The PDK used here is ASAP7 with modified .lib files: the timing, capacitance and power values were changed, while the .lef, .gds and wire RC files are unchanged. All results below are for the modified .lib, and differ from what the original PDK gives.

$ cat src/rtl/read_port_arbiter.sv
// read_port_arbiter
// Shares one fixed-latency synchronous read port among NUM_REQ requesters.
// A round-robin pointer picks one requester per cycle. A tag pipeline matched
// to the memory latency routes each returned word back to the requester that
// issued the read. A return that disagrees with the tag pipeline sets a
// sticky error flag and is dropped.
// Optional feature: define READ_ARB_BURST_LOCK_EN to add the reqLock input and
// a ROTATE/LOCKED FSM that lets one requester hold the port for up to
// MAX_BURST consecutive grants.

module read_port_arbiter #(
    parameter int NUM_REQ      = 4,
    parameter int ADDR_WIDTH   = 10,
    parameter int DATA_WIDTH   = 32,
    parameter int READ_LATENCY = 1,
    parameter int MAX_BURST    = 8
) (
    input  logic                          clock,
    input  logic                          reset,
    input  logic [NUM_REQ-1:0]            reqValid,
    input  logic [NUM_REQ*ADDR_WIDTH-1:0] reqAddr,
`ifdef READ_ARB_BURST_LOCK_EN
    input  logic [NUM_REQ-1:0]            reqLock,
`endif
    output logic [NUM_REQ-1:0]            reqReady,
    output logic                          memReadEnable,
    output logic [ADDR_WIDTH-1:0]         memAddr,
    input  logic                          memReadValid,
    input  logic [DATA_WIDTH-1:0]         memReadData,
    output logic [NUM_REQ-1:0]            rspValid,
    output logic [DATA_WIDTH-1:0]         rspData,
    output logic                          errorFlag
);

    localparam int IDX_W = $clog2(NUM_REQ);
    typedef logic [IDX_W-1:0] idx_t;

    // Reject parameter values the design is not built for.
    if (NUM_REQ < 2 || NUM_REQ > 8 || READ_LATENCY < 1 || READ_LATENCY > 4 || MAX_BURST < 1) begin : g_param_check
        $error("read_port_arbiter: parameter out of supported range");
    end

    idx_t last_q;
    logic rr_any;
    idx_t rr_idx;
    logic grant_any;
    idx_t grant_idx;

    // Round-robin search: first valid requester starting one past the last grant.
    always_comb begin
        int   j;
        idx_t cand;
        // NOTE: every combinational output gets a default before any branch, so no path leaves it unassigned and no latch is inferred.
        rr_any = 1'b0;
        rr_idx = last_q;
        j      = 0;
        cand   = '0;
        for (int k = 1; k <= NUM_REQ; k++) begin
            j = int'(last_q) + k;
            if (j >= NUM_REQ) j = j - NUM_REQ;
            cand = idx_t'(j);
            if (!rr_any && reqValid[cand]) begin
                rr_any = 1'b1;
                rr_idx = cand;
            end
        end
    end

`ifdef READ_ARB_BURST_LOCK_EN
    localparam int CNT_W = $clog2(MAX_BURST + 1);
    typedef enum logic {ROTATE, LOCKED} lock_state_t;

    lock_state_t      state_q, state_d;
    logic [CNT_W-1:0] burst_q, burst_d;
    logic             hold;

    // Lock FSM next state: the locked requester (always last_q) keeps the
    // port while it still wants it and the burst budget is not spent;
    // otherwise arbitrate round-robin and possibly lock onto the new winner.
    always_comb begin
        hold      = (state_q == LOCKED) && reqValid[last_q] && reqLock[last_q]
                    && (burst_q < CNT_W'(MAX_BURST));
        state_d   = state_q;
        burst_d   = burst_q;
        grant_any = 1'b0;
        grant_idx = rr_idx;
        if (hold) begin
            grant_any = 1'b1;
            grant_idx = last_q;
            burst_d   = burst_q + 1'b1;
        end else begin
            grant_any = rr_any;
            grant_idx = rr_idx;
            state_d   = ROTATE;
            burst_d   = '0;
            if (rr_any && reqLock[rr_idx]) begin
                state_d = LOCKED;
                burst_d = CNT_W'(1);
            end
        end
        // No grants while reset is asserted.
        if (!reset) grant_any = 1'b0;
    end

    // Lock FSM state register.
    always_ff @(posedge clock) begin
        if (!reset) begin
            state_q <= ROTATE;
            burst_q <= '0;
        end else begin
            state_q <= state_d;
            burst_q <= burst_d;
        end
    end
`else
    // Pure round-robin grant, suppressed while reset is asserted (active low).
    always_comb begin
        grant_any = rr_any & reset;
        grant_idx = rr_idx;
    end
`endif

    // Drive the one-hot grant and the memory read port from the winner.
    always_comb begin
        reqReady      = '0;
        memAddr       = '0;
        memReadEnable = grant_any;
        if (grant_any) begin
            reqReady[grant_idx] = 1'b1;
            memAddr             = reqAddr[grant_idx*ADDR_WIDTH +: ADDR_WIDTH];
        end
    end

    // Priority pointer: remembers the most recent grant.
    always_ff @(posedge clock) begin
        // NOTE: sequential state uses non-blocking assignment so every register samples pre-edge values regardless of block order.
        if (!reset)         last_q <= idx_t'(NUM_REQ - 1);
        else if (grant_any) last_q <= grant_idx;
    end

    logic tag_valid_q [READ_LATENCY];
    idx_t tag_idx_q   [READ_LATENCY];
    logic head_valid;
    idx_t head_idx;

    assign head_valid = tag_valid_q[READ_LATENCY-1];
    assign head_idx   = tag_idx_q[READ_LATENCY-1];

    // Tag pipeline valid bits: cleared on reset so in-flight reads are forgotten.
    always_ff @(posedge clock) begin
        if (!reset) begin
            for (int s = 0; s < READ_LATENCY; s++) tag_valid_q[s] <= 1'b0;
        end else begin
            tag_valid_q[0] <= grant_any;
            for (int s = 1; s < READ_LATENCY; s++) tag_valid_q[s] <= tag_valid_q[s-1];
        end
    end

    // Tag pipeline indices: shift alongside the valid bits.
    always_ff @(posedge clock) begin
        // NOTE: index stages carry no reset; they are ignored whenever their valid bit is low.
        tag_idx_q[0] <= grant_idx;
        for (int s = 1; s < READ_LATENCY; s++) tag_idx_q[s] <= tag_idx_q[s-1];
    end

    // Response register and sticky mismatch detection.
    always_ff @(posedge clock) begin
        if (!reset) begin
            rspValid  <= '0;
            rspData   <= '0;
            errorFlag <= 1'b0;
        end else begin
            rspValid <= '0;
            if (head_valid && memReadValid) begin
                rspValid[head_idx] <= 1'b1;
                rspData            <= memReadData;
            end
            if (head_valid != memReadValid) errorFlag <= 1'b1;
        end
    end

endmodule

$ cat config.mk
export PLATFORM = asap7
export DESIGN_NAME = read_port_arbiter
export DESIGN_NICKNAME = d
export VERILOG_FILES = /design/src/rtl/read_port_arbiter.sv
export SDC_FILE = /design/constraint.sdc
export NUM_CORES = 1
export LEC_CHECK = 0
export BUFFER_PORTS_ARGS = -buffer_cell BUFx4_ASAP7_75t_R
export CELL_PAD_IN_SITES_DETAIL_PLACEMENT = 0
export CELL_PAD_IN_SITES_GLOBAL_PLACEMENT = 1
export CORE_ASPECT_RATIO = 0.75
export CORE_MARGIN = 2
export CORE_UTILIZATION = 31
export CORNER = TC
export DETAILED_ROUTE_END_ITERATION = 16
export PLACE_DENSITY = 0.77
export SLEW_MARGIN = 15
export SYNTH_ARGS = -nofsm -noshare
export SYNTH_HDL_FRONTEND = slang
export SYNTH_SLANG_ARGS = --single-unit
export TC_NLDM_LIB_FILES = /design/modified/asap7sc7p5t_AO_RVT_TT_nldm_211120.lib /design/modified/asap7sc7p5t_INVBUF_RVT_TT_nldm_220122.lib /design/modified/asap7sc7p5t_OA_RVT_TT_nldm_211120.lib /design/modified/asap7sc7p5t_SIMPLE_RVT_TT_nldm_211120.lib /design/modified/asap7sc7p5t_SEQ_RVT_TT_nldm_220123.lib
export TNS_END_PERCENT = 5
$ cat constraint.sdc
# times in ps, capacitances in fF
create_clock -name clock -period 347 [get_ports clock]
set_clock_uncertainty 5 [all_clocks]
set_input_delay 34.7 -clock clock [delete_from_list [all_inputs] [get_ports clock]]
set_output_delay 34.7 -clock clock [all_outputs]
set_load 1 [all_outputs]
$ cat asap7_excerpts/config.mk
# Some lines of asap7/config.mk
# The design's config.mk overrides what is set with ?=.
export DONT_USE_CELLS          = *x1p*_ASAP7* *xp*_ASAP7*
export DONT_USE_CELLS          += SDF* ICG*
export PLACE_DENSITY ?= 0.60
export MIN_ROUTING_LAYER       ?= M2
export MIN_CLK_ROUTING_LAYER   ?= M4
export MAX_ROUTING_LAYER       ?= M7
$ cat asap7_excerpts/tech.lef
# Some lines of asap7/lef/asap7_tech_1x_201209.lef
LAYER M2
  TYPE ROUTING ;
  DIRECTION HORIZONTAL ;
  WIDTH 0.018 ;
  PITCH 0.045 0.036 ;
END M2
LAYER M3
  TYPE ROUTING ;
  DIRECTION VERTICAL ;
  PITCH 0.036 ;
  WIDTH 0.018 ;
END M3
LAYER M4
  TYPE ROUTING ;
  DIRECTION HORIZONTAL ;
  PITCH 0.048 ;
  WIDTH 0.024 ;
END M4
LAYER M5
  TYPE ROUTING ;
  DIRECTION VERTICAL ;
  PITCH 0.048 ;
  WIDTH 0.024 ;
END M5
LAYER M6
  TYPE ROUTING ;
  DIRECTION HORIZONTAL ;
  PITCH 0.064 ;
  WIDTH 0.032 ;
END M6
LAYER M7
  TYPE ROUTING ;
  DIRECTION VERTICAL ;
  PITCH 0.064 ;
  WIDTH 0.032 ;
  TYPE ROUTING ;
  DIRECTION VERTICAL ;
END M7
# Some lines of asap7/lef/asap7sc7p5t_28_R_1x_220121a.lef
SITE asap7sc7p5t
  CLASS CORE ;
  SIZE 0.054 BY 0.270 ;
END asap7sc7p5t
$ cat asap7_excerpts/setRC.tcl
# Some lines of asap7/setRC.tcl
# kohm/um and fF/um, for estimates until the routed wires are extracted.
set_layer_rc -layer M2 -resistance 4.62311E-02 -capacitance 1.84542E-01
set_layer_rc -layer M3 -resistance 3.63251E-02 -capacitance 1.53955E-01
set_layer_rc -layer M4 -resistance 2.03083E-02 -capacitance 1.89434E-01
set_layer_rc -layer M5 -resistance 1.93005E-02 -capacitance 1.71593E-01
set_layer_rc -layer M6 -resistance 1.18619E-02 -capacitance 1.76146E-01
set_layer_rc -layer M7 -resistance 1.25311E-02 -capacitance 1.47030E-01
set_wire_rc -signal -resistance 3.23151E-02 -capacitance 1.73323E-01
set_wire_rc -clock -resistance 5.13971E-02 -capacitance 1.44549E-01
$ cat asap7_excerpts/modified/cells.lib
/* modified .lib (not the original values) */
/* Excerpt of the modified library that the flow read. Cells: for some kinds of gate, the type with
   the most total area after synthesis of run 1. Some cells of the worst setup path after layout of
   run 1 are included. Delay tables are given for some arcs of that path, cut to the rows and
   columns near its slews and loads. Of an arc's conditions, only those that set its delay on the
   path are kept. The other tables are samples, cut to their first index points. All files have the
   units and conditions of the first. Everything else is left out. */
/* /design/modified/asap7sc7p5t_AO_RVT_TT_nldm_211120.lib (modified) */
library (asap7sc7p5t_AO_RVT_TT_nldm_211120) {
  delay_model : table_lookup;
  capacitive_load_unit (1,ff);
  leakage_power_unit : "1pW";
  time_unit : "1ps";
  voltage_unit : "1V";
  nom_voltage : 0.7;
  lu_table_template (delay_template_7x7_x1) {
    variable_1 : input_net_transition;
    variable_2 : total_output_net_capacitance;
  }
  power_lut_template (power_template_7x7_x1) {
    variable_1 : input_transition_time;
    variable_2 : total_output_net_capacitance;
  }
  cell (AO21x1_ASAP7_75t_R) {
    area : 0.08748;
    leakage_power () {
      value : 54.5999;
    }
    pin (Y) {
      direction : output;
      function : "(A1 * A2) + (B)";
      max_capacitance : 46.08;
      internal_power () {
        related_pin : "B";
        when : "(!A1 * !A2)";
        rise_power (power_template_7x7_x1) {
          index_1 ("5, 10, 20");
          index_2 ("0.72, 1.44, 2.88");
          values ( \
            "0.068729, 0.0714857, 0.0737426", \
            "0.0659002, 0.0685012, 0.070841", \
            "0.0631285, 0.0653206, 0.0682734" \
          );
        }
      }
    }
    pin (A1) {
      direction : input;
      capacitance : 0.822917;
    }
    pin (A2) {
      direction : input;
      capacitance : 0.84363;
    }
    pin (B) {
      direction : input;
      capacitance : 0.844691;
    }
  }
  cell (AO22x2_ASAP7_75t_R) {
    area : 0.1458;
    pin (Y) {
      direction : output;
      function : "(A1 * A2) + (B1 * B2)";
      max_capacitance : 92.16;
      timing () {
        related_pin : "A2";
        timing_sense : positive_unate;
        timing_type : combinational;
        when : "(A1 * !B1 * B2)";
        cell_rise (delay_template_7x7_x1) {
          index_1 ("10, 20, 40");
          index_2 ("1.44, 2.88");
          values ( \
            "35.506, 41.1969", \
            "40.4547, 46.131", \
            "49.0819, 54.8198" \
          );
        }
      }
    }
    pin (A1) {
      direction : input;
      capacitance : 0.755087;
    }
    pin (A2) {
      direction : input;
      capacitance : 0.826843;
    }
    pin (B1) {
      direction : input;
      capacitance : 0.808241;
    }
    pin (B2) {
      direction : input;
      capacitance : 0.865639;
    }
  }
}
/* /design/modified/asap7sc7p5t_INVBUF_RVT_TT_nldm_220122.lib (modified) */
library (asap7sc7p5t_INVBUF_RVT_TT_nldm_211120) {
  lu_table_template (delay_template_7x7_x1) {
    variable_1 : input_net_transition;
    variable_2 : total_output_net_capacitance;
  }
  cell (BUFx2_ASAP7_75t_R) {
    area : 0.0729;
    leakage_power () {
      value : 66.8487;
    }
    pin (Y) {
      direction : output;
      function : "A";
      max_capacitance : 92.16;
    }
    pin (A) {
      direction : input;
      capacitance : 0.796076;
    }
  }
  cell (BUFx6f_ASAP7_75t_R) {
    area : 0.1458;
    pin (Y) {
      direction : output;
      function : "A";
      max_capacitance : 184.32;
      timing () {
        related_pin : "A";
        timing_sense : positive_unate;
        timing_type : combinational;
        cell_rise (delay_template_7x7_x1) {
          index_1 ("10, 20, 40, 80");
          index_2 ("2.88, 5.76");
          values ( \
            "23.6447, 27.1244", \
            "28.4047, 31.8704", \
            "35.5828, 39.1546", \
            "45.3705, 49.1099" \
          );
        }
      }
    }
    pin (A) {
      direction : input;
      capacitance : 1.79228;
    }
  }
  cell (INVx1_ASAP7_75t_R) {
    area : 0.04374;
    leakage_power () {
      value : 29.6721;
    }
    pin (Y) {
      direction : output;
      function : "!A";
      max_capacitance : 46.08;
      timing () {
        related_pin : "A";
        timing_sense : negative_unate;
        timing_type : combinational;
        cell_rise (delay_template_7x7_x1) {
          index_1 ("5, 10");
          index_2 ("0.72, 1.44, 2.88");
          values ( \
            "9.11744, 12.9905, 20.5597", \
            "11.4832, 15.333, 22.853" \
          );
        }
      }
    }
    pin (A) {
      direction : input;
      capacitance : 0.657124;
    }
  }
}
/* /design/modified/asap7sc7p5t_OA_RVT_TT_nldm_211120.lib (modified) */
library (asap7sc7p5t_OA_RVT_TT_nldm_211120) {
  lu_table_template (delay_template_7x7_x1) {
    variable_1 : input_net_transition;
    variable_2 : total_output_net_capacitance;
  }
  power_lut_template (power_template_7x7_x1) {
    variable_1 : input_transition_time;
    variable_2 : total_output_net_capacitance;
  }
  cell (OA211x2_ASAP7_75t_R) {
    area : 0.11664;
    leakage_power () {
      value : 63.3784;
    }
    pin (Y) {
      direction : output;
      function : "(A1 * B * C) + (A2 * B * C)";
      max_capacitance : 92.16;
      timing () {
        related_pin : "C";
        timing_sense : positive_unate;
        timing_type : combinational;
        when : "(A1 * A2 * B)";
        cell_fall (delay_template_7x7_x1) {
          index_1 ("10, 20");
          index_2 ("2.88, 5.76");
          values ( \
            "42.2991, 48.6748", \
            "45.7163, 52.0624" \
          );
        }
      }
      internal_power () {
        related_pin : "C";
        when : "(!A1 * A2 * B)";
        rise_power (power_template_7x7_x1) {
          index_1 ("5, 10, 20");
          index_2 ("1.44, 2.88");
          values ( \
            "0.114944, 0.11872", \
            "0.11374, 0.117601", \
            "0.112883, 0.116447" \
          );
        }
      }
    }
    pin (A1) {
      direction : input;
      capacitance : 0.507616;
    }
    pin (A2) {
      direction : input;
      capacitance : 0.537584;
    }
    pin (B) {
      direction : input;
      capacitance : 0.409564;
    }
    pin (C) {
      direction : input;
      capacitance : 0.420632;
    }
  }
}
/* /design/modified/asap7sc7p5t_SIMPLE_RVT_TT_nldm_211120.lib (modified) */
library (asap7sc7p5t_SIMPLE_RVT_TT_nldm_211120) {
  lu_table_template (delay_template_7x7_x1) {
    variable_1 : input_net_transition;
    variable_2 : total_output_net_capacitance;
  }
  cell (AND2x2_ASAP7_75t_R) {
    area : 0.08748;
    leakage_power () {
      value : 98.8588;
    }
    pin (Y) {
      direction : output;
      function : "(A * B)";
      max_capacitance : 92.16;
      timing () {
        related_pin : "A";
        timing_sense : positive_unate;
        timing_type : combinational;
        cell_rise (delay_template_7x7_x1) {
          index_1 ("5, 10, 20");
          index_2 ("1.44, 2.88");
          values ( \
            "31.0021, 36.7189", \
            "32.9346, 38.6342", \
            "36.6178, 42.3075" \
          );
        }
      }
    }
    pin (A) {
      direction : input;
      capacitance : 0.565491;
    }
    pin (B) {
      direction : input;
      capacitance : 0.615797;
    }
  }
  cell (NAND2x1_ASAP7_75t_R) {
    area : 0.08748;
    leakage_power () {
      value : 72.9884;
    }
    pin (Y) {
      direction : output;
      function : "(!A) + (!B)";
      max_capacitance : 46.08;
      timing () {
        related_pin : "B";
        timing_sense : negative_unate;
        timing_type : combinational;
        cell_fall (delay_template_7x7_x1) {
          index_1 ("10, 20, 40");
          index_2 ("0.72, 1.44");
          values ( \
            "8.63235, 10.891", \
            "10.8287, 13.8953", \
            "13.6779, 17.9132" \
          );
        }
      }
    }
    pin (A) {
      direction : input;
      capacitance : 1.17832;
    }
    pin (B) {
      direction : input;
      capacitance : 1.17849;
    }
  }
  cell (OR2x2_ASAP7_75t_R) {
    area : 0.08748;
    leakage_power () {
      value : 123.153;
    }
    pin (Y) {
      direction : output;
      function : "(A) + (B)";
      max_capacitance : 92.16;
      timing () {
        related_pin : "A";
        timing_sense : positive_unate;
        timing_type : combinational;
        cell_rise (delay_template_7x7_x1) {
          index_1 ("5, 10, 20");
          index_2 ("1.44, 2.88, 5.76");
          values ( \
            "26.1661, 30.9373, 39.4724", \
            "28.6611, 33.4548, 41.9938", \
            "33.4233, 38.1552, 46.6907" \
          );
        }
      }
    }
    pin (A) {
      direction : input;
      capacitance : 0.684068;
    }
    pin (B) {
      direction : input;
      capacitance : 0.703031;
    }
  }
  cell (XNOR2x2_ASAP7_75t_R) {
    area : 0.16038;
    leakage_power () {
      value : 96.9802;
    }
    pin (Y) {
      direction : output;
      function : "(A * B) + (!A * !B)";
      max_capacitance : 92.16;
      timing () {
        related_pin : "A";
        timing_sense : positive_unate;
        timing_type : combinational;
        when : "B";
        cell_rise (delay_template_7x7_x1) {
          index_1 ("5, 10, 20");
          index_2 ("1.44, 2.88");
          values ( \
            "33.0693, 38.6502", \
            "34.8129, 40.393", \
            "38.2078, 43.7695" \
          );
        }
      }
    }
    pin (A) {
      direction : input;
      capacitance : 1.13801;
    }
    pin (B) {
      direction : input;
      capacitance : 1.10021;
    }
  }
}
/* /design/modified/asap7sc7p5t_SEQ_RVT_TT_nldm_220123.lib (modified) */
library (asap7sc7p5t_SEQ_RVT_TT_nldm_220123) {
  lu_table_template (delay_template_7x7) {
    variable_1 : input_net_transition;
    variable_2 : total_output_net_capacitance;
  }
  power_lut_template (passive_power_template_7x1) {
    variable_1 : input_transition_time;
  }
  cell (DFFHQNx1_ASAP7_75t_R) {
    area : 0.2916;
    leakage_power () {
      value : 176.897;
    }
    pin (QN) {
      direction : output;
      function : "IQN";
      max_capacitance : 46.08;
      timing () {
        related_pin : "CLK";
        timing_sense : non_unate;
        timing_type : rising_edge;
        cell_rise (delay_template_7x7) {
          index_1 ("20, 40");
          index_2 ("1.44, 2.88, 5.76");
          values ( \
            "61.8568, 70.5084, 85.0129", \
            "67.7461, 76.4039, 90.9037" \
          );
        }
      }
    }
    pin (CLK) {
      direction : input;
      capacitance : 0.479483;
      internal_power () {
        when : "(!D * !QN)";
        fall_power (passive_power_template_7x1) {
          index_1 ("5, 10");
          values ( \
            "0.355779, 0.353651" \
          );
        }
      }
    }
    pin (D) {
      direction : input;
      capacitance : 0.56441;
    }
    ff (IQN,IQNN) {
      clocked_on : "CLK";
      next_state : "!D";
    }
  }
}
# results with the modified .lib
; ---- The excerpt's cells in the synthesized netlist of run 1
[synth_cell_usage]
columns = cell_type, count, total_area_um2
row1 = DFFHQNx1, 42, 12.247
row2 = OA211x2, 44, 5.132
row3 = AO21x1, 42, 3.674
row4 = INVx1, 43, 1.881
row5 = AO22x2, 10, 1.458
row6 = BUFx2, 19, 1.385
row7 = AND2x2, 11, 0.962
row8 = NAND2x1, 3, 0.262
row9 = OR2x2, 2, 0.175
row10 = XNOR2x2, 1, 0.160
row11 = BUFx6f, 1, 0.146
row12 = other types (14), 34, 4.024
row13 = total, 252, 31.507

; ---- Slew, load and delay along the final worst setup path of run 1
; With extracted wires. A load is pins plus wire; the timer also models wire resistance, so a delay can differ from the table's value at that load.
[layout_launch]
kind = reg-to-output
launch_clk_at_ps = 88.0
[layout_arcs]
columns = cell_type, pins, edge_in_out, wire_delay_in_ps, in_slew_ps, output_load_fF, arc_delay_ps, out_arrival_ps
row1 = DFFHQNx1, CLK -> QN, rise -> rise, 0.0, 35.6, 3.46, 77.9, 165.9
row2 = BUFx3, A -> Y, rise -> rise, 0.3, 46.6, 2.20, 40.4, 206.6
row3 = NAND2x1, B -> Y, rise -> fall, 0.1, 17.4, 1.11, 11.8, 218.5
row4 = OA211x2, C -> Y, fall -> fall, 0.1, 13.4, 3.61, 45.0, 263.6
row5 = OAI21x1, A1 -> Y, fall -> rise, 0.2, 23.0, 6.48, 38.0, 301.8
row6 = BUFx3, A -> Y, rise -> rise, 0.8, 73.5, 5.51, 54.6, 357.1
row7 = AO22x2, A2 -> Y, rise -> rise, 0.4, 31.9, 0.98, 43.7, 401.3
row8 = AO22x2, B1 -> Y, rise -> rise, 0.1, 16.2, 1.94, 37.5, 438.8
row9 = BUFx6f, A -> Y, rise -> rise, 0.2, 23.3, 1.41, 27.8, 466.8
[layout_capture]
t_arrival_ps = 467.0
required_time_ps = 307.3
path_slack_ps = -159.7

# results with the modified .lib
==> flow_metrics.tcl, run 1 <==
set metrics [dict create \
    ys_seq_area_frac 0.3887 \
    fin_crit_sh 1.460 \
    status "finished with violations" \
    num_rows 31 \
    core_area_um2 96.72 \
    syn_area_um2 31.51 \
    pwr-share-clk 0.243 \
    min_from "memReadData[31]" \
    slew_violations 0 \
    overflow 0 \
    clk_path_buf_depth 2 \
    clockRootBuffer "BUFx4" \
    cts_tree "built" \
    wl_m4_um 103 \
    diodes 0 \
    worst_pin_slew_ps 126.9 \
    synth_area_leaders "DFFHQNx1, OA211x2, AO21x1" \
    hp-class "primary input to register" \
    vias 3026 \
    endpoint_kind "output pin" \
    ir_worst_vdd_uv 1870 \
    numPortBuffers 130 \
    drt-initial-drc-count 56 \
    dpl_worst_slack_ps -63.37 \
    synthToLayoutAreaGrowth_pct 59.60 \
    fin_nets 497 \
    dp.cells 437 \
    m2Wirelength_um 351 \
    ff2ff_setup_slack_ps 35 \
    cts_max_level 2 \
    clock-sinks 42 \
    power_switching_w 0.0001225 \
    synth.top_cell.area_share 0.3887 \
    clk_latency_ps 88 \
    netlist_instances 252 \
    layout_setup_ws_ps -159.7 \
    start_kind "register" \
    reg2reg_from "last_q[0]$_SDFFE_PN1P_" \
    grt_start_max_net_pins 40 \
    synth_warnings 1 \
    required_ps 307 \
    ys_top_cells_by_count "OA211x2, INVx1, AO21x1, DFFHQNx1, BUFx2" \
    drt-pass1-iter-count 4 \
    stdcell_count 481 \
    drc_errors 0 \
    io_pins 131 \
    hold_violations 0 \
    p_leak_nw 26.90 \
    timing.fmax_mhz 1974 \
    setup_tns_ps -2142 \
    relSlewSlack 0.6036 \
    cts_buffers 5 \
    synth.most_common_cell "OA211x2" \
    seqPwrFrac 0.316 \
    grt_setup_unrepaired "yes" \
    cap_violations 0 \
    syn-num-nets 331 \
    gp_congestion 0.5386 \
    sw_frac_of_total 0.3852 \
    syn_avg_cell_area_um2 0.1250 \
    antenna_left 0 \
    grt_pass1_vias 2918 \
    die-area_um2 199.1 \
    clk_pin_slew_ps 37 \
    wl_m3_um 449 \
    layout-drive-gt1-share 0.6563 \
    die_h_um 12.73 \
    grt.total_usage 0.05994 \
    pwr_density_cell_nw_per_um2 6323 \
    initial_core_util 0.3257 \
    yosysUniqueCellTypes 25 \
    p_comb_frac 0.441 \
    die_x_um 15.64 \
    p_int_w 0.0001955 \
    routedWlPerCell_um 2.108 \
    dp_hpwl_um 771.4 \
    path_class "register to output pin" \
    ys_ff_latch 42 \
    hold-worst-slack_ps 8.735 \
    async_flop_share 0 \
    drt_wl_total_um 1014 \
    cp-startpoint "last_q[0]$_SDFFE_PN1P_" \
    vias_per_cell 6.291 \
    crit_fanout 5 \
    yosysTopAreaCell "DFFHQNx1" \
    grt_pass1_wl_um 1515 \
    synth_ff_type "DFFHQNx1" \
    finalSetupViolations 14 \
    violations "setup timing" \
    cp.arrival_ps 467 \
    min_period_ps 506.7 \
]
## worst max-delay path, cell delays in order, from the launching register on
cell and delay, ps:
DFFHQNx1 78, BUFx3 40, NAND2x1 12, OA211x2 45
OAI21x1 38, BUFx3 55, AO22x2 44, AO22x2 37
BUFx6f 28
## registers in the layout, summed over array words and instances (netlist names)
signal / count
rspValid: 4
tag_valid_q: 1
rspData: 32
errorFlag: 1
last_q: 2
tag_idx_q: 2
## placed cells by master, fill, tap and decap left out, types with 7 or more instances in the layout
cell      netlist  layout
DFFHQNx1       42      42
AND2x2         11      11
BUFx4           0     126
INVx1          43      43
AO21x1         42      42
BUFx4f          0       7
OA211x2        44      44
BUFx6f          1       8
AO22x2         10      19
BUFx2          19      32
BUFx3           2      14
## power groups by stage
stage	Clock, W	Combinational [W]	Sequential [W]
2_1_floorplan	0	0.0000772	0.000104
5_1_grt	0.0000831	0.000147	0.000101
6_report	0.0000772	0.000140	0.000100
3_5_place_dp	0	0.000128	0.000104
3_3_place_gp	0	0.000127	0.000104
4_1_cts	0.0000792	0.000139	0.000101
## stage by stage
step                      utilization  total power (W)  cell area [µm²]
after global placement         0.4795        0.0002317            46.38
after CTS                      0.5175        0.0003185            50.05
after global routing           0.5199        0.0003316            50.29
after floorplan                     -        0.0001813            31.71
after detailed placement       0.4795        0.0002325            46.38
final                          0.5199        0.0003180            50.29
## per-layer routing
| layer | part of all wire | track usage | vias to the layer above |
|---|---|---|---|
| M4 | 0.10 | 0.03190 | 115 |
| M5 | 0.11 | 0.03989 | 0 |
| M2 | 0.35 | 0.1080 | 1492 |
| M1 | - | - | 1212 |
| M6 | 0 | 0 | 0 |
| M7 | 0 | 0 | - |
| M3 | 0.44 | 0.1158 | 207 |
## worst paths after layout
kind | to | depth (start not counted)
max | memAddr[7] | 8
max reg2reg | last_q[0]$_SDFFE_PN1P_ | 6
min | rspData[31]$_SDFFE_PN0P_ | 3
min reg2reg | rspValid[0]$_SDFF_PN0_ | 1
## final cells by class
class	count	area (µm²)
Inverter	46	2.100
Multi-Input combinational cell	142	15.57
Fill cell	501	46.44
Timing Repair Buffer	181	17.77
Tap cell	62	1.808
Sequential cell	42	12.25
Clock buffer	7	0.7436
Clock inverter	1	0.04374
## cells by family after synthesis
family | after synthesis | share of synthesized area
AOI/OAI and AO/OA | 111 | 0.3887
and+or+nand+nor | 29 | 0.08885
DFF | 42 | 0.3887
xor gates and xnor gates | 1 | 0.005090
buffers and inverters | 69 | 0.1286
## repair_timing
action | CTS | global route
gates resized for setup | 11 | 8
cloned | 2 | 1
hold endpoints to repair | 32 | 0
pin swaps | 5 | 12
setup buffers | 1 | 0
endpoints found under the setup margin | 14 | 14
hold buffers | 32 | 0
Power figures use the tool's default switching activity.
==> run 2, diff against run 1 <==
==> constraint.sdc (replaced) <==
# times in ps, capacitances in fF
create_clock -name clock -period 347 [get_ports clock]
set_clock_uncertainty 5 [all_clocks]
set_input_delay 17.35 -clock clock [delete_from_list [all_inputs] [get_ports clock]]
set_output_delay 17.35 -clock clock [all_outputs]
set_load 1 [all_outputs]
# results with the modified .lib
==> flow_metrics.tcl, run 2 (synthesis gave the netlist of run 1 again) <==
set metrics [dict create \
    cts_buffers 5 \
    grt_pass1_wl_um 1584 \
    cpPeakStageDelay_ps 76 \
    path_class "register to output pin" \
    crit_end "memAddr[7]" \
    reg2reg_from "tag_valid_q[0]$_DFF_P_" \
    grt_setup_unrepaired "yes" \
    cp-startpoint "last_q[0]$_SDFFE_PN1P_" \
    vias 3153 \
    cap_violations 0 \
    min_period_ps 481.5 \
    drc_errors 0 \
    clock-sinks 42 \
    setup_tns_ps -1730 \
    status "finished with violations" \
    worst_pin_slew_ps 133.9 \
    p_leak_nw 27.45 \
    die_x_um 15.64 \
    crit_fanout 12 \
    drt-initial-drc-count 82 \
    grt.total_usage 0.06167 \
    fin_nets 526 \
    numPortBuffers 130 \
    start_kind "register" \
    clk_path_buf_depth 2 \
    reg2reg_to "rspData[8]$_SDFFE_PN0P_" \
    largestRegisters "rspData (32), rspValid (4)" \
    drt-pass1-iter-count 3 \
    antenna_left 0 \
    cts_tree "built" \
    utilization 0.5378 \
    hp-class "primary input to register" \
    crit_chain "BUFx3, NAND2x1, OA211x2, OAI21x1, BUFx6f, AO22x1, AO22x2, BUFx4" \
    relSlewSlack 0.5814 \
    grt_pass1_vias 3078 \
    overflow 0 \
    die_h_um 12.73 \
    slew_violations 0 \
    synthToLayoutAreaGrowth_pct 65.11 \
    largest_reg_flops 32 \
    dp_hpwl_um 774.7 \
    gp_congestion 0.5480 \
    endpoint_kind "output pin" \
    crit_slowest_cell "DFFHQNx1" \
    dpl_worst_slack_ps -43.03 \
    fin_crit_sh 1.388 \
    violations "setup timing" \
    io_pins 131 \
    layout-drive-gt1-share 0.6607 \
    layout_setup_ws_ps -134.5 \
    pwr_density_cell_nw_per_um2 5979 \
    layout_common_cells "BUFx4, BUFx2, INVx1, OA211x2" \
    vias_per_cell 6.182 \
    clockRootBuffer "BUFx4" \
    timing.fmax_mhz 2077 \
    clk_latency_ps 86 \
    cp.arrival_ps 459 \
    initial_core_util 0.3257 \
    hold_violations 0 \
    largest_register "rspData" \
    cts_max_level 2 \
    ir_worst_vdd_uv 1689 \
    core_area_um2 96.72 \
    grt_start_max_net_pins 40 \
    final_common_cell "BUFx4" \
    num_rows 31 \
    dp.cells 435 \
    stdcell_count 510 \
    finalSetupViolations 14 \
    total_power_w 0.0003110 \
    reg2regPathDepth 4 \
    ff2ff_setup_slack_ps 39 \
    die-area_um2 199.1 \
    diodes 0 \
    drt_wl_total_um 1048 \
    clk_pin_slew_ps 35 \
    routedWlPerCell_um 2.055 \
    required_ps 325 \
]
## run 2: through the flow
step / hold slack, ps / area (µm²)
2_1_floorplan: 30.71 / 31.51
3_3_place_gp: 64.89 / 46.03
3_5_place_dp: 65.15 / 46.03
4_1_cts: 11.49 / 51.99
5_1_grt: 10.87 / 52.02
6_report: 13.57 / 52.02
## run 2: worst min-delay path by stage
stage / depth (start not counted) / slack [ps] / start / endpoint
after CTS: 3 / 11 / reset / tag_valid_q[0]$_DFF_P_
after detailed placement: 2 / 65 / memReadData[25] / rspData[25]$_SDFFE_PN0P_
after floorplan: 1 / 31 / memReadData[0] / rspData[0]$_SDFFE_PN0P_
after global placement: 2 / 65 / memReadData[9] / rspData[9]$_SDFFE_PN0P_
after global routing: 3 / 11 / reset / tag_valid_q[0]$_DFF_P_
final: 3 / 14 / reset / tag_valid_q[0]$_DFF_P_
## run 2: report_power, final
part	switching, W	internal (W)	total (W)
registers	0.00000446	0.0000960	0.000100
logic	0.0000698	0.0000712	0.000141
clock network	0.0000482	0.0000213	0.0000695
total	0.000122	0.000189	0.000311
## run 2: critical path: cells and delay by family (launching register included)
| family | cells | cell delay, ps |
|---|---|---|
| flops | 1 | 76 |
| simple gates | 1 | 16 |
| compound gates | 4 | 148 |
| buf+inv | 3 | 130 |
## run 2: cell type report
cell class / instances / area, µm²
clock inverters: 3 / 0.1604
fillers: 523 / 44.70
well taps: 62 / 1.808
multi-input cells: 142 / 15.47
inverters: 46 / 2.100
flip-flops and latches: 42 / 12.25
repair buffers: 210 / 19.73
clock buffers: 5 / 0.5103
## run 2: per-layer routing
metal  track usage  wire, µm
M2          0.1175       369
M3          0.1171       462
M4         0.03327       112
M5         0.03579       103
M6               0         0
M7               0         0
## run 2: repair_timing
| item | in CTS | in global routing |
|---|---|---|
| setup endpoints to repair | 14 | 14 |
| cloned | 2 | 0 |
| hold buffers | 65 | 0 |
| setup buffers | 0 | 0 |
| pin swaps | 12 | 4 |
| resized for setup | 17 | 1 |
| hold endpoints to repair | 33 | 0 |
==> run 3, diff against run 2 <==
Settings changed: ABC_AREA set to 1, CORE_UTILIZATION 31 to 33, RECOVER_POWER set to 100.
# results with the modified .lib
==> flow_metrics.tcl, run 3 <==
set metrics [dict create \
    ys_ff_latch 42 \
    gp_congestion 0.5677 \
    overflow 0 \
    clk_pin_slew_ps 37 \
    yosysTopAreaCell "DFFHQNx1" \
    hold_path_end "tag_valid_q[0]$_DFF_P_" \
    largest_reg_flops 32 \
    numPortBuffers 130 \
    clock-sinks 42 \
    cts_max_level 2 \
    reg2reg_from "last_q[0]$_SDFFE_PN1P_" \
    min_from "reset" \
    syn-num-nets 426 \
    clk_latency_ps 88 \
    cpPeakStageDelay_ps 102 \
    cap_violations 0 \
    clk_path_buf_depth 2 \
    diodes 0 \
    ir_worst_vdd_uv 6124 \
    p_leak_nw 31.88 \
    min_period_ps 551.2 \
    yosysUniqueCellTypes 24 \
    largest_register "rspData" \
    crit_slowest_cell "DFFHQNx2" \
    io_pins 131 \
    finalSetupViolations 19 \
    async_flop_share 0 \
    relSlewSlack 0.3665 \
    core_area_um2 115.5 \
    hold_violations 0 \
    hold-worst-slack_ps 16.31 \
    layout_setup_ws_ps -204.2 \
    synth_ff_type "DFFHQNx1" \
    drt-initial-drc-count 54 \
    dp_hpwl_um 921.7 \
    crit_fanout 7 \
    die_x_um 16.68 \
    num_rows 34 \
    clockRootBuffer "BUFx4" \
    fin_nets 639 \
    hp-class "primary input to register" \
    drt-pass1-iter-count 3 \
    endpoint_kind "output pin" \
    required_ps 325 \
    wl_m3_um 455 \
    largestRegisters "rspData (32), rspValid (4)" \
    status "finished with violations" \
    final_common_cell "BUFx4" \
    path_class "register to output pin" \
    drt_wl_total_um 1146 \
    synth.top_cell.area_share 0.3078 \
    synth.most_common_cell "INVx1" \
    grt_start_max_net_pins 45 \
    grt_pass1_vias 3583 \
    whs_path_depth 3 \
    grt.total_usage 0.06195 \
    vias 3581 \
    ys_top_cells_by_count "INVx1, OAI21x1, NAND2x1" \
    initial_core_util 0.3445 \
    drc_errors 0 \
    vias_per_cell 5.693 \
    ys_seq_area_frac 0.3078 \
    violations "setup timing" \
    netlist_instances 347 \
    slew_violations 0 \
    reg2reg_to "last_q[1]$_SDFFE_PN1P_" \
    reg2regPathDepth 10 \
    cts_tree "built" \
    synthToLayoutAreaGrowth_pct 58.15 \
    total_power_w 0.001065 \
    layout_common_cells "BUFx4, BUFx2, INVx1" \
    cp.arrival_ps 529 \
    ff2ff_setup_slack_ps -70 \
    routedWlPerCell_um 1.822 \
    grt_pass1_wl_um 1817 \
    fin_crit_sh 1.588 \
    start_kind "register" \
    antenna_left 0 \
    syn_avg_cell_area_um2 0.1147 \
    die-area_um2 225.3 \
    synth_area_leaders "DFFHQNx1, OAI21x1, NAND2x1" \
    m2Wirelength_um 436 \
    pwr_density_cell_nw_per_um2 16920 \
    die_h_um 13.51 \
    timing.fmax_mhz 1814 \
    cts_buffers 5 \
    grt_setup_unrepaired "yes" \
    syn_area_um2 39.79 \
    crit_chain "BUFx6f, XNOR2x1, NOR2x1, NOR2x2, NAND2x2, OAI21x1, OAI22x1, BUFx6f, OAI21x1, NOR2x1, BUFx4f" \
    wl_m4_um 175 \
    worst_pin_slew_ps 202.7 \
    synth_warnings 1 \
    layout-drive-gt1-share 0.5258 \
]
run 3: power breakdown:
group	switching [W]	total [W]	internal (W)	leakage, nW
sequential	0.0000223	0.000130	0.000108	7.32
combinational	0.000560	0.000859	0.000299	24.1
clock	0.0000521	0.0000751	0.0000229	0.456
total	0.000635	0.00106	0.000430	31.9
run 3: cell families after synthesis:
family	after synthesis	synth area share
flops	42	0.3078
buf+inv	91	0.1319
xor+xnor	3	0.01246
compound gates	98	0.2877
simple gates	113	0.2602
run 3: how the worst max path moves through the flow:
| stage | from | depth (start not counted) | slack [ps] | endpoint |
|---|---|---|---|---|
| CTS | last_q[0]$_SDFFE_PN1P_ | 12 | -209 | memAddr[5] |
| finish | last_q[0]$_SDFFE_PN1P_ | 11 | -204 | memAddr[6] |
| floorplan | last_q[0]$_SDFFE_PN1P_ | 11 | -55 | memAddr[0] |
| global placement | last_q[0]$_SDFFE_PN1P_ | 13 | -149 | memAddr[9] |
| detailed placement | last_q[0]$_SDFFE_PN1P_ | 13 | -160 | memAddr[2] |
| global route | last_q[0]$_SDFFE_PN1P_ | 12 | -221 | memAddr[5] |
run 3: layout make-up:
class                           instances  area (µm²)
Clock buffer                            5      0.5103
Clock inverter                          3      0.2479
Fill cell                             607       52.58
Inverter                               68       3.076
Multi-Input combinational cell        214       22.70
Sequential cell                        42       12.26
Tap cell                               68       1.983
Timing Repair Buffer                  229       22.15
run 3: worst max-delay path, delay by kind of cell, from the launching register on:
kind                      cells  cell delay (ps)
AOI/OAI and AO/OA             3               74
xor gates and xnor gates      1               40
buffers and inverters         3              128
DFF                           1              102
and+or+nand+nor               4               90
run 3: through the flow:
stage                     TNS, ps  utilization  std cells  instance area, µm²  setup slack [ps]
after detailed placement    -2532       0.4855        550               56.07            -160.3
final                       -3137       0.5448        629               62.93            -204.2
after global placement      -2394       0.4855        550               56.07            -148.9
after global routing        -3452       0.5448        629               62.93            -221.0
after floorplan            -800.8            -        347               39.93            -55.14
after CTS                   -3198       0.5453        629               62.99            -208.9
run 3: layer usage:
metal | GRT usage | part of all wire
M4 | 0.04479 | 0.15
M3 | 0.1086 | 0.40
M6 | 0 | 0
M5 | 0.02434 | 0.069
M7 | 0 | 0
M2 | 0.1281 | 0.38
run 3: repair_timing:
| item | 4_1_cts | 5_1_grt |
|---|---|---|
| hold buffers | 66 | 0 |
| resized for setup | 35 | 1 |
| endpoints found under the hold margin | 34 | 0 |
| cloned | 3 | 0 |
| pin swaps | 45 | 12 |
| setup endpoints to repair | 20 | 19 |
| setup buffers | 2 | 0 |
